## src/rtl/obs_field.sv

```systemverilog
`default_nettype none
// ============================================================================
// Module      : obs_field
// Description : Falling-obstacle field. Holds N_OBS obstacle slots, spawns
//               them at pseudo-random x positions from a 10-bit LFSR, moves
//               them down once per frame, counts obstacles that fall off the
//               bottom of the screen and renders them into the pixel stream.
// Revision    : 1.0 - initial release
// ============================================================================
module obs_field #(
    parameter int         N_OBS     = 4,
    parameter int         OBS_W     = 16,
    parameter int         OBS_H     = 16,
    parameter int         STEP      = 2,
    parameter int         SPAWN_GAP = 30,
    parameter int         MAX_X     = 640,
    parameter int         MAX_Y     = 480,
    parameter logic [2:0] COLOR     = 3'b111
) (
    input  logic             clk,
    input  logic             reset,
    input  logic             video_on,
    input  logic [10:0]      pix_x,
    input  logic [10:0]      pix_y,
    input  logic             frame_tick,
    input  logic             enable,
    input  logic [N_OBS-1:0] hit_clear,
    output logic [2:0]       rgb,
    output logic             obs_on,
    output logic [N_OBS-1:0] active,
    output logic             escaped,
    output logic [7:0]       escape_cnt
);

    localparam int               CNT_W     = (SPAWN_GAP > 1) ? $clog2(SPAWN_GAP) : 1;
    localparam logic [CNT_W-1:0] CNT_LAST  = CNT_W'(SPAWN_GAP - 1);
    localparam logic [11:0]      X_RANGE   = 12'(MAX_X - OBS_W);
    localparam logic [11:0]      Y_LIMIT   = 12'(MAX_Y);
    localparam logic [11:0]      STEP_12   = 12'(STEP);
    localparam logic [11:0]      OBS_W_M1  = 12'(OBS_W - 1);
    localparam logic [11:0]      OBS_H_M1  = 12'(OBS_H - 1);
    localparam logic [9:0]       LFSR_SEED = 10'h155;

    // ------------------------------------------------------------------
    // State
    // ------------------------------------------------------------------
    logic [9:0]             lfsr_q, lfsr_d;
    logic [CNT_W-1:0]       spawn_cnt_q, spawn_cnt_d;
    logic [N_OBS-1:0]       active_q, active_d;
    logic [N_OBS-1:0][10:0] x_q, x_d;
    logic [N_OBS-1:0][10:0] y_q, y_d;
    logic                   escaped_q, escaped_d;
    logic [7:0]             escape_cnt_q, escape_cnt_d;
    logic                   obs_on_q, obs_on_d;
    logic [2:0]             rgb_q, rgb_d;

    // ------------------------------------------------------------------
    // Combinational helpers
    // ------------------------------------------------------------------
    logic                   tick_en;
    logic                   spawn_attempt;
    logic [11:0]            lfsr_ext;
    logic [11:0]            spawn_x;
    logic [N_OBS-1:0]       free_vec;
    logic [N_OBS-1:0]       spawn_sel;
    logic                   spawn_found;
    logic [N_OBS-1:0][11:0] y_sum;
    logic [N_OBS-1:0]       hit_vec;
    logic [N_OBS-1:0]       esc_vec;
    logic [3:0]             esc_num;
    logic [8:0]             esc_total;

    assign tick_en       = frame_tick & enable;
    assign spawn_attempt = tick_en && (spawn_cnt_q == CNT_LAST);

    // Fibonacci LFSR x^10 + x^7 + 1; maximal length, so a non-zero seed never reaches zero
    always_comb begin
        lfsr_d = {lfsr_q[8:0], lfsr_q[9] ^ lfsr_q[6]};
    end

    // Spawn-interval counter, frozen while the game is paused
    always_comb begin
        spawn_cnt_d = spawn_cnt_q;
        if (tick_en) begin
            if (spawn_attempt) begin
                spawn_cnt_d = '0;
            end else begin
                spawn_cnt_d = spawn_cnt_q + 1'b1;
            end
        end
    end

    // Fold the LFSR value into the legal x range and pick the lowest free slot
    always_comb begin
        lfsr_ext    = {2'b00, lfsr_q};
        spawn_x     = (lfsr_ext < X_RANGE) ? lfsr_ext : (lfsr_ext - X_RANGE);
        // A slot being killed this cycle is not offered as a spawn target
        free_vec    = ~active_q & ~hit_clear;
        spawn_sel   = '0;
        spawn_found = 1'b0;
        for (int i = 0; i < N_OBS; i++) begin
            if (!spawn_found && free_vec[i]) begin
                spawn_sel[i] = 1'b1;
                spawn_found  = 1'b1;
            end
        end
    end

    // Per-slot next-row sum and pixel hit test, all in 12 bits to avoid wrap
    always_comb begin
        y_sum   = '0;
        hit_vec = '0;
        for (int i = 0; i < N_OBS; i++) begin
            y_sum[i]   = {1'b0, y_q[i]} + STEP_12;
            hit_vec[i] = active_q[i]
                      && ({1'b0, pix_x} >= {1'b0, x_q[i]})
                      && ({1'b0, pix_x} <= ({1'b0, x_q[i]} + OBS_W_M1))
                      && ({1'b0, pix_y} >= {1'b0, y_q[i]})
                      && ({1'b0, pix_y} <= ({1'b0, y_q[i]} + OBS_H_M1));
        end
    end

    // Slot update: kill request wins, then spawn into a free slot, then frame motion
    always_comb begin
        active_d = active_q;
        x_d      = x_q;
        y_d      = y_q;
        esc_vec  = '0;
        for (int i = 0; i < N_OBS; i++) begin
            if (hit_clear[i]) begin
                active_d[i] = 1'b0;
            end else if (spawn_attempt && spawn_sel[i]) begin
                active_d[i] = 1'b1;
                x_d[i]      = spawn_x[10:0];
                y_d[i]      = '0;
            end else if (tick_en && active_q[i]) begin
                if (y_sum[i] >= Y_LIMIT) begin
                    active_d[i] = 1'b0;
                    esc_vec[i]  = 1'b1;
                end else begin
                    y_d[i] = y_sum[i][10:0];
                end
            end
        end
    end

    // Escape pulse and saturating escape counter
    always_comb begin
        esc_num = '0;
        for (int i = 0; i < N_OBS; i++) begin
            esc_num = esc_num + {3'b000, esc_vec[i]};
        end
        esc_total    = {1'b0, escape_cnt_q} + {5'b00000, esc_num};
        escape_cnt_d = esc_total[8] ? 8'hFF : esc_total[7:0];
        escaped_d    = |esc_vec;
    end

    // Pixel output stage; overlapping obstacles simply OR together
    always_comb begin
        obs_on_d = video_on & (|hit_vec);
        rgb_d    = obs_on_d ? COLOR : 3'b000;
    end

    // State registers with synchronous active-low reset
    always_ff @(posedge clk) begin
        if (!reset) begin
            lfsr_q       <= LFSR_SEED;
            spawn_cnt_q  <= '0;
            active_q     <= '0;
            x_q          <= '0;
            y_q          <= '0;
            escaped_q    <= 1'b0;
            escape_cnt_q <= '0;
            obs_on_q     <= 1'b0;
            rgb_q        <= 3'b000;
        end else begin
            lfsr_q       <= lfsr_d;
            spawn_cnt_q  <= spawn_cnt_d;
            active_q     <= active_d;
            x_q          <= x_d;
            y_q          <= y_d;
            escaped_q    <= escaped_d;
            escape_cnt_q <= escape_cnt_d;
            obs_on_q     <= obs_on_d;
            rgb_q        <= rgb_d;
        end
    end

    assign rgb        = rgb_q;
    assign obs_on     = obs_on_q;
    assign active     = active_q;
    assign escaped    = escaped_q;
    assign escape_cnt = escape_cnt_q;

endmodule
`default_nettype wire

```

## config.mk

```make
export PLATFORM = asap7
export DESIGN_NAME = obs_field
export DESIGN_NICKNAME = d
export VERILOG_FILES = /design/src/rtl/obs_field.sv
export SDC_FILE = /design/constraint.sdc
export NUM_CORES = 1
export LEC_CHECK = 0
export ABC_AREA = 1
export BUFFER_PORTS_ARGS = -buffer_cell BUFx2_ASAP7_75t_R
export CAP_MARGIN = 20
export CORE_ASPECT_RATIO = 1.75
export CORE_MARGIN = 2
export CORE_UTILIZATION = 28
export CORNER = WC
export CTS_CLUSTER_SIZE = 28
export DETAILED_ROUTE_END_ITERATION = 8
export PLACE_DENSITY_LB_ADDON = 0.08
export SYNTH_ARGS = -nofsm -noshare
export SYNTH_HDL_FRONTEND = slang
export SYNTH_SLANG_ARGS = --single-unit
```

## constraint.sdc

```tcl
# times in ps, capacitances in fF
create_clock -name clk -period 2320 [get_ports clk]
set_input_delay 464 -clock clk [delete_from_list [all_inputs] [get_ports clk]]
set_output_delay 464 -clock clk [all_outputs]
set_load 5 [all_outputs]
```

==> results of run 1 <==
## worst reg2reg max path, stage by stage, from the launching register on
cell      delay [ps]
DFFHQNx1         124
NOR2x1            60
AND2x2            54
AND3x1            42
AO21x1            29
INVx1             11
OA211x2           62
OR2x2             44
OR3x1             54
FAx1             121
FAx1              54
INVx1             35
AO21x1            37
OA211x2           60
AND3x1            42
AND3x1            37
AND2x2            42
OA21x2            39
## synthesized netlist by cell type (6+ instances only)
library cell and n:
AOI211x1 8, OAI21x1 95, NAND3x1 38, OR4x1 7, NAND2x1 170, OR2x2 10
AND2x2 74, OA211x2 13, OR3x1 23, NOR3x1 22, MAJx2 33, AOI22x1 11
BUFx6f 6, XOR2x2 81, NOR2x2 7, BUFx2 54, OA21x2 42, INVx1 205
AND3x1 53, AO21x1 48, XNOR2x2 13, AND4x1 9, AOI21x1 89, AO22x1 47
NOR2x1 153, DFFHQNx1 109
## cells by family (layout without fill, tap and decap cells)
kind of cell	count (synthesis)	in the layout	synth area share [%]
AO/OA/AOI/OAI	362	362	25.6
XOR/XNOR	95	95	9.24
adder cells (fa/ha/maj)	36	36	3.00
buffers and inverters	276	279	8.89
flip-flops	109	109	19.3
AND/OR/NAND/NOR	576	576	34.1
## metrics by stage
| step | cell area (um^2) | total power, mW |
|---|---|---|
| 2_1_floorplan | 165 | 0.0628 |
| 3_5_place_dp | 170 | 0.0666 |
| 4_1_cts | 174 | 0.103 |
| 6_report | 174 | 0.102 |
| 3_3_place_gp | 170 | 0.0666 |
| 5_1_grt | 174 | 0.105 |
## worst paths after layout
path / start / endpoint / slack, ps / depth (start not counted)
min reg2reg: lfsr_q[1]$_SDFF_PN0_ / lfsr_q[2]$_SDFF_PN1_ / 75 / 1
max reg2reg: y_q[24]$_SDFFE_PN0P_ / escape_cnt[3]$_SDFF_PN0_ / 1370 / 17
max: enable / escape_cnt[3]$_SDFF_PN0_ / 1269 / 14
min: lfsr_q[1]$_SDFF_PN0_ / lfsr_q[2]$_SDFF_PN1_ / 75 / 1
## power groups by stage
stage,Clock (mW),Combinational (mW),Sequential [mW]
2_1_floorplan,0,0.0166,0.0462
3_3_place_gp,0,0.0203,0.0463
3_5_place_dp,0,0.0204,0.0462
4_1_cts,0.0384,0.0204,0.0445
5_1_grt,0.0396,0.0211,0.0445
6_report,0.0375,0.0200,0.0445
## registers in the layout, indices dropped and copies added, names as in the netlist
| register | flops |
|---|---|
| active | 4 |
| escaped | 1 |
| lfsr_q | 10 |
| x_q | 40 |
| rgb | 1 |
| escape_cnt | 8 |
| y_q | 40 |
| spawn_cnt_q | 5 |
## routing by layer
| layer | global-route usage, % | routed length (um) | up-vias | part of all wire, % |
|---|---|---|---|---|
| M7 | 0 | 0 | - | 0 |
| M6 | 0 | 0 | 0 | 0 |
| M5 | 1.44 | 85 | 0 | 1.8 |
| M4 | 1.00 | 134 | 50 | 2.9 |
| M3 | 18.0 | 2860 | 250 | 62 |
| M2 | 11.6 | 1530 | 6602 | 33 |
| M1 | - | - | 4743 | - |
## layout make-up
| type | count | area (um^2) |
|---|---|---|
| clock buffers | 12 | 2.57 |
| inverters | 209 | 9.20 |
| fillers | 2914 | 407 |
| repair buffers | 54 | 3.94 |
| well taps | 236 | 6.88 |
| clock inverters | 4 | 1.08 |
| flip-flops and latches | 109 | 31.8 |
| multi-input cells | 1069 | 119 |
==> run metrics, run 1 <==
status=finished, final reports clean; H-tree Lvls=3; switch share=around 30%; CP Max Fanout=6; DRC Markers=0; crit-path cells=BUFx2, AND2x2, INVx1, OR2x2, OR3x1, FAx1, FAx1, INVx1, AO21x1, OA211x2, AND3x1, AND3x1, AND2x2, OA21x2; crit end category=flop; sequential cell fraction of total power=43.7%; Die H=about 36 um; Cell Rows=~120; post-synthesis cell count=1454; ys flop type=DFFHQNx1; die width=around 22 um; number of diodes=0; Comb power frac=roughly a fifth; CP Launch Type=primary input; WP data arrival=between 1000 and 1500 ps; Syn Area/Cell=between 0.1 and 0.15 um^2; Largest stage delay, worst path=between 100 and 150 ps; worst skew pair latency=roughly 88 ps; clock share of power=a little under two fifths; CTS Hold Bufs=0; vias per cell=a little under 7; post-route setup slack=1269 ps; share of cells above drive strength 1=about a quarter; RSZ-0062 raised after global routing=no; P_leak=~2000 nW; Initial Utilization=between 20% and 30%; Synth area leaders=DFFHQNx1 19%, NAND2x1 9.0%, NOR2x1 8.1%; register area share after synthesis=between 10% and 20%; Fin Setup TNS=0 ps; Syn-to-layout area delta=5.45%; Reg clk slew, reported paths=roughly 36 ps; total global-route track usage=6.82%; root buf cell=BUFx8; Synth warnings=1; vias in the first global route=about 11000; Synth Cell Area=165 um^2; CTS tree=built; final cell utilization of the core=between 20% and 30%; HPWL Detailed=between 3 and 4 mm; crit-path leading delay family=simple AND/OR/NAND/NOR gates; post-CTS setup buffers=0; DRT Wirelength=about 4.6 mm; fin crit share=between 40% and 50%; Fin. Hold Viols=0; Setup Skew=around 8.5 ps; Placement Setup Slack=1171 ps; Port Buffers=between 40 and 50; max-slew violations=0; power per cell area=586 nW/um^2; via count=~12000; Post-CTS Resized=0; worst slew pin tran=around 230 ps; worst endpoint required time=roughly 2400 ps; Longest Clk Path Bufs=2; CTS buffer count=9; fin nets=between 1000 and 1500; final setup violating endpoints=0; DRT Pass-1 Iters=4; syn_nets=1488; routed length per instance=about 2.7 um; Bufs and invs on worst path=3; Post-synth ARST share=0%; GPL Wtd Cong=~0.57; placed instance count=1677; CTS Sinks=between 100 and 150; library cells used by synthesis=40; worst hold path class=flop to flop; share of the synthesized area in the top cell type=19.3%; FF+latch count, synth=about 110; pin count of the biggest net entering global routing=21; starting DRC count in detailed routing=around 120; fmax=roughly 0.95 GHz; Core ar.=slightly below 600 um^2; hold_ws=around 75 ps; slowest cell on the critical path=FAx1; Finished Layout Cells=between 1500 and 2000; Rel. slew slack=between 20 and 30%; Setup Crit Path Kind=primary input to flop; Worst VDD drop=0.000400 V; Sw Pwr=about 0.03 mW; Ports=48; Total Die Area=just over 800 um^2; Synth area leader=DFFHQNx1; commonest cells after routing, fill and taps aside=205 x INVx1, 170 x NAND2x1, 153 x NOR2x1, 109 x DFFHQNx1, 95 x OAI21x1; commonest non-fill, non-tap cell in the layout=INVx1; min cycle time layout=between 1000 and 1500 ps; gr ovfl total=0; post-route ant nets=0; Max Cap Viol=0; first-pass GRT wire length=roughly 6.7 mm; Pint=around 0.070 mW
Note: power is estimated with default switching activity, not from simulation.
==> run 2, diff against run 1 <==
==> constraint.sdc (replaced) <==
# times in ps, capacitances in fF
create_clock -name clk -period 1065 [get_ports clk]
set_input_delay 213 -clock clk [delete_from_list [all_inputs] [get_ports clk]]
set_output_delay 213 -clock clk [all_outputs]
set_load 5 [all_outputs]
==> run 2 against run 1 <==
Against the previous run:
- non-clock buffer count shrank 1
- final area shrank 0.35%
- critical path depth grew 3
- highest routed layer unchanged
- sequential share of layout area grew 0.064 points
- global-route usage is essentially flat
- clock power grew 86%
==> run metrics, run 2 (synthesized netlist as in run 1, its figures left out) <==
status=finished, final reports clean; H-tree Lvls=3 (unchanged); min cycle time layout=938 ps; CTS buffer count=9 (unchanged); WP data arrival=1006 ps (-127 ps); GPL Wtd Cong=0.569 (-0.16%); crit path capture=escape_cnt[2]$_SDFF_PN0_; worst hold path class=flop to flop; max-slew violations=0 (unchanged); fin crit share=roughly 88%; Ports=48 (unchanged); Setup Skew=7.35 ps (-1.10 ps); CP Max Fanout=6 (unchanged); DRC Markers=0 (unchanged); Fin Setup TNS=0 ps (unchanged); fin nets=1485 (-0.067%); Max Cap Viol=0 (unchanged); P_leak=1990 nW (-0.76%); R2R cell count=17 (unchanged); vias in the first global route=11019 (-1.5%); gr ovfl total=0 (unchanged); Syn-to-layout area delta=5.08%; commonest non-fill, non-tap cell in the layout=INVx1; vias per cell=6.87 (about the same); Total Die Area=807 um^2 (unchanged); Die H=36.1 um (unchanged); CTS Hold Bufs=0 (unchanged); DRT Pass-1 Iters=4 (unchanged); Initial Utilization=28.4% (unchanged); routed length per instance=2.73 um (+0.39%); fmax=around 1.1 GHz; largest registers=x_q (40), y_q (40), lfsr_q (10); Rel. slew slack=22.5% (-7.1 points); DRT Wirelength=4.62 mm (+0.33%); total global-route track usage=6.86% (+0.035 points); CP Launch Type=flop; worst endpoint required time=1133 ps (-1269 ps); share of cells above drive strength 1=24.3% (-0.052 points); post-route ant nets=0 (unchanged); starting DRC count in detailed routing=126 (+4.1%); worst skew pair latency=88 ps (about the same); Setup Crit Path Kind=flop to flop; RSZ-0062 raised after global routing=no; CTS Sinks=109 (unchanged); Longest Clk Path Bufs=2 (unchanged); Post-CTS Resized=0 (unchanged); final cell utilization of the core=29.8% (-0.11 points); power per cell area=1200 nW/um^2 (+100%); final setup violating endpoints=0 (unchanged); FF-to-FF Start=y_q[24]$_SDFFE_PN0P_; first-pass GRT wire length=6.65 mm (about the same); via count=11627 (-0.15%); root buf cell=BUFx8; crit end category=flop; commonest cells after routing, fill and taps aside=205 x INVx1, 170 x NAND2x1, 153 x NOR2x1, 109 x DFFHQNx1, 95 x OAI21x1; die width=22.4 um (unchanged); pin count of the biggest net entering global routing=21 (unchanged); HPWL Detailed=3.81 mm (+0.41%); Port Buffers=47 (unchanged); CTS tree=built; post-CTS setup buffers=0 (unchanged); Worst VDD drop=0.000446 V (+11%); reg2reg setup slack=127 ps (-1243 ps); Reg clk slew, reported paths=34 ps (about the same); r2r endpoint=escape_cnt[2]$_SDFF_PN0_; Cell Rows=118 (unchanged); worst slew pin tran=248 ps (+22.6 ps); CP Launch Point=y_q[24]$_SDFFE_PN0P_; Fin. Hold Viols=0 (unchanged); Core ar.=582 um^2 (unchanged); number of diodes=0 (unchanged)
## run 2: report_power, final
group / total (mW) / leakage, nW / switching [mW] / internal, mW
registers: 0.0966 / 279 / 0.000741 / 0.0956
clock network: 0.0696 / 47.0 / 0.0402 / 0.0294
logic: 0.0420 / 1660 / 0.0251 / 0.0153
## run 2: per-layer routing
| layer | wire, um | global-route usage (%) |
|---|---|---|
| M7 | 0 | 0 |
| M6 | 0 | 0 |
| M5 | 67 | 1.21 |
| M4 | 151 | 1.15 |
| M3 | 2890 | 18.2 |
| M2 | 1510 | 11.8 |
## run 2: layout make-up
class                           instances  area, um^2
Sequential cell                       109        31.8
Multi-Input combinational cell       1069         119
Fill cell                            2861         408
Tap cell                              236        6.88
Clock buffer                           10        1.78
Inverter                              209        9.20
Timing Repair Buffer                   53        3.86
Clock inverter                          6        1.33
## run 2: per-stage QoR
stage / area, um^2 / setup slack (ps) / hold WS, ps / cells / total power, mW
6_report: 173 / 127 / 75.9 / 1692 / 0.208
5_1_grt: 173 / 91.7 / 78.6 / 1692 / 0.216
4_1_cts: 173 / 124 / 76.7 / 1692 / 0.212
3_5_place_dp: 170 / 127 / 76.0 / 1676 / 0.143
3_3_place_gp: 170 / 134 / 75.6 / 1676 / 0.143
2_1_floorplan: 165 / 159 / 73.1 / 1454 / 0.134
## run 2: how the worst min path moves through the flow
| stage | cells after the start | to | startpoint | slack, ps |
|---|---|---|---|---|
| 6_report | 1 | lfsr_q[2]$_SDFF_PN1_ | lfsr_q[1]$_SDFF_PN0_ | 76 |
| 2_1_floorplan | 1 | lfsr_q[2]$_SDFF_PN1_ | lfsr_q[1]$_SDFF_PN0_ | 73 |
| 3_3_place_gp | 1 | lfsr_q[2]$_SDFF_PN1_ | lfsr_q[1]$_SDFF_PN0_ | 76 |
| 3_5_place_dp | 1 | lfsr_q[2]$_SDFF_PN1_ | lfsr_q[1]$_SDFF_PN0_ | 76 |
| 4_1_cts | 1 | lfsr_q[2]$_SDFF_PN1_ | lfsr_q[1]$_SDFF_PN0_ | 77 |
| 5_1_grt | 1 | lfsr_q[2]$_SDFF_PN1_ | lfsr_q[1]$_SDFF_PN0_ | 79 |
## run 2: critical path, cell delays in order (launching register included)
cell and delay [ps]:
DFFHQNx1 122, NOR2x1 54, AND2x2 51, AND3x1 43
AO21x1 29, INVx1 11, OA211x2 59, OR2x2 42
OR3x1 55, FAx1 96, FAx1 49, INVx1 35
AO21x1 29, OA211x2 46, AND3x1 57, AND3x1 54
AND2x2 47, OA21x2 37
==> run 3, diff against run 2 <==
==> constraint.sdc (replaced) <==
# times in ps, capacitances in fF
create_clock -name clk -period 1121 [get_ports clk]
set_input_delay 224.2 -clock clk [delete_from_list [all_inputs] [get_ports clk]]
set_output_delay 224.2 -clock clk [all_outputs]
set_load 5 [all_outputs]
==> run 3 against run 2 <==
Against the previous run:
- utilization about the same
- critical path depth unchanged
- fmax decreased by 0.69%
- final cell count about the same
- wire length increased by 0.19%
- critical path type unchanged
==> run metrics, run 3 (synthesized netlist as in run 1, its figures left out) <==
fmax=1.06 GHz (-0.69%); via count=11564 (-0.54%); first-pass GRT wire length=6.66 mm (about the same); crit-path leading delay family=simple AND/OR/NAND/NOR gates; Reg clk slew, reported paths=36 ps (+2 ps); reg2reg setup slack=177 ps (+50 ps); DRT Pass-1 Iters=3 (-1); max-slew violations=0 (unchanged); Largest stage delay, worst path=124 ps (about the same); CP Max Fanout=6 (unchanged); H-tree Lvls=3 (unchanged); min cycle time layout=944 ps (+6.47 ps); vias per cell=6.84 (-0.48%); fin nets=1484 (-0.067%); starting DRC count in detailed routing=125 (-0.79%); Setup Crit Path Kind=flop to flop; Rel. slew slack=22.0% (-0.47 points); hold_ws=77.3 ps (+1.39 ps); commonest cells after routing, fill and taps aside=205 x INVx1, 170 x NAND2x1, 153 x NOR2x1, 109 x DFFHQNx1, 95 x OAI21x1; crit end category=flop; Total Die Area=807 um^2 (unchanged); Core ar.=582 um^2 (unchanged); vias in the first global route=10979 (-0.36%); DRT Wirelength=4.63 mm (+0.19%); Cell Rows=118 (unchanged); HPWL Detailed=3.80 mm (-0.37%); largest registers=x_q (40), y_q (40), lfsr_q (10); worst min-delay path endpoint=lfsr_q[2]$_SDFF_PN1_; P_leak=1990 nW (+0.41%); routed length per instance=2.74 um (+0.25%); CTS Hold Bufs=0 (unchanged); Fillers=2885 (+0.84%); gr ovfl total=0 (unchanged); WP data arrival=1029 ps (+23 ps); R2R cell count=17 (unchanged); Initial Utilization=28.4% (unchanged); crit-path cells=NOR2x1, AND2x2, AND3x1, AO21x1, INVx1, OA211x2, OR2x2, OR3x1, FAx1, FAx1, INVx1, AO21x1, OA211x2, AND3x1, AND3x1, AND2x2, OA21x2; worst endpoint required time=1206 ps (+72 ps); hold depth=1 (unchanged); Setup Skew=10.0 ps (+2.69 ps); DRC Markers=0 (unchanged); fin crit share=84.2% (-3.8 points); placed instance count=1675 (-0.060%); FF-to-FF Start=y_q[24]$_SDFFE_PN0P_; status=finished, final reports clean; total power=0.205 mW (-1.7%); Longest Clk Path Bufs=2 (unchanged); Port Buffers=47 (unchanged); Max Cap Viol=0 (unchanged); CTS tree=built; CTS Sinks=109 (unchanged); Fin. Hold Viols=0 (unchanged); Die H=36.1 um (unchanged); share of cells above drive strength 1=24.3% (-0.052 points); Finished Layout Cells=1691 (-0.059%); r2r endpoint=escape_cnt[2]$_SDFF_PN0_; commonest non-fill, non-tap cell in the layout=INVx1; RSZ-0062 raised after global routing=no; Ports=48 (unchanged); post-route ant nets=0 (unchanged); total global-route track usage=6.87% (+0.0071 points); GPL Wtd Cong=0.576 (+1.3%); most used cell, CP=AND3x1; Post-CTS Resized=0 (unchanged); register area=31.8 um^2 (unchanged); min-delay src=lfsr_q[1]$_SDFF_PN0_; root buf cell=BUFx8; Worst VDD drop=0.000480 V (+7.6%); worst hold path class=flop to flop; CTS buffer count=9 (unchanged); slowest cell on the critical path=DFFHQNx1; die width=22.4 um (unchanged); worst slew pin tran=250 ps (+1.52 ps); CP Launch Type=flop; worst skew pair latency=90 ps (+2 ps); number of diodes=0 (unchanged); Syn-to-layout area delta=5.25%; Fin Setup TNS=0 ps (unchanged); final setup violating endpoints=0 (unchanged); post-CTS setup buffers=0 (unchanged); Bufs and invs on worst path=2 (unchanged); power per cell area=1180 nW/um^2 (-1.9%); Multi-input gate area=119 um^2 (unchanged); pin count of the biggest net entering global routing=28 (+33%)
run 3: cell type report:
type,count,area share [%]
well taps,236,3.96
clock buffers,11,1.28
multi-input cells,1069,68.3
inverters,209,5.30
clock inverters,5,0.688
repair buffers,52,2.21
flip-flops and latches,109,18.3
run 3: worst max path at each step:
stage / startpoint / end / slack (ps) / cells after the start
detailed placement: y_q[24]$_SDFFE_PN0P_ / escape_cnt[3]$_SDFF_PN0_ / 187 / 17
CTS: y_q[24]$_SDFFE_PN0P_ / escape_cnt[0]$_SDFF_PN0_ / 180 / 17
floorplan: y_q[23]$_SDFFE_PN0P_ / escape_cnt[6]$_SDFF_PN0_ / 215 / 19
global placement: y_q[24]$_SDFFE_PN0P_ / escape_cnt[3]$_SDFF_PN0_ / 186 / 17
finish: y_q[24]$_SDFFE_PN0P_ / escape_cnt[2]$_SDFF_PN0_ / 177 / 17
global route: y_q[24]$_SDFFE_PN0P_ / escape_cnt[2]$_SDFF_PN0_ / 148 / 17
run 3: power breakdown:
group / internal, mW / total [mW] / leakage (nW) / switching (mW)
Clock: 0.0345 / 0.0730 / 55.7 / 0.0384
Sequential: 0.0908 / 0.0918 / 279 / 0.000691
Combinational: 0.0145 / 0.0399 / 1660 / 0.0238
Total: 0.140 / 0.205 / 1990 / 0.0629
run 3: metrics by stage:
| stage | util (%) | setup slack (ps) | cell area, um^2 |
|---|---|---|---|
| after floorplan | - | 215 | 165 |
| after global placement | 29.3 | 186 | 170 |
| after detailed placement | 29.3 | 187 | 170 |
| after CTS | 29.9 | 180 | 174 |
| after global routing | 29.9 | 148 | 174 |
| final | 29.9 | 177 | 174 |
run 3: metal layers:
metal / vias up / wire [um] / GRT usage, %
M1: 4739 / - / -
M2: 6547 / 1530 / 11.8
M3: 220 / 2870 / 18.0
M4: 58 / 129 / 1.07
M5: 0 / 102 / 1.61
M6: 0 / 0 / 0
M7: - / 0 / 0
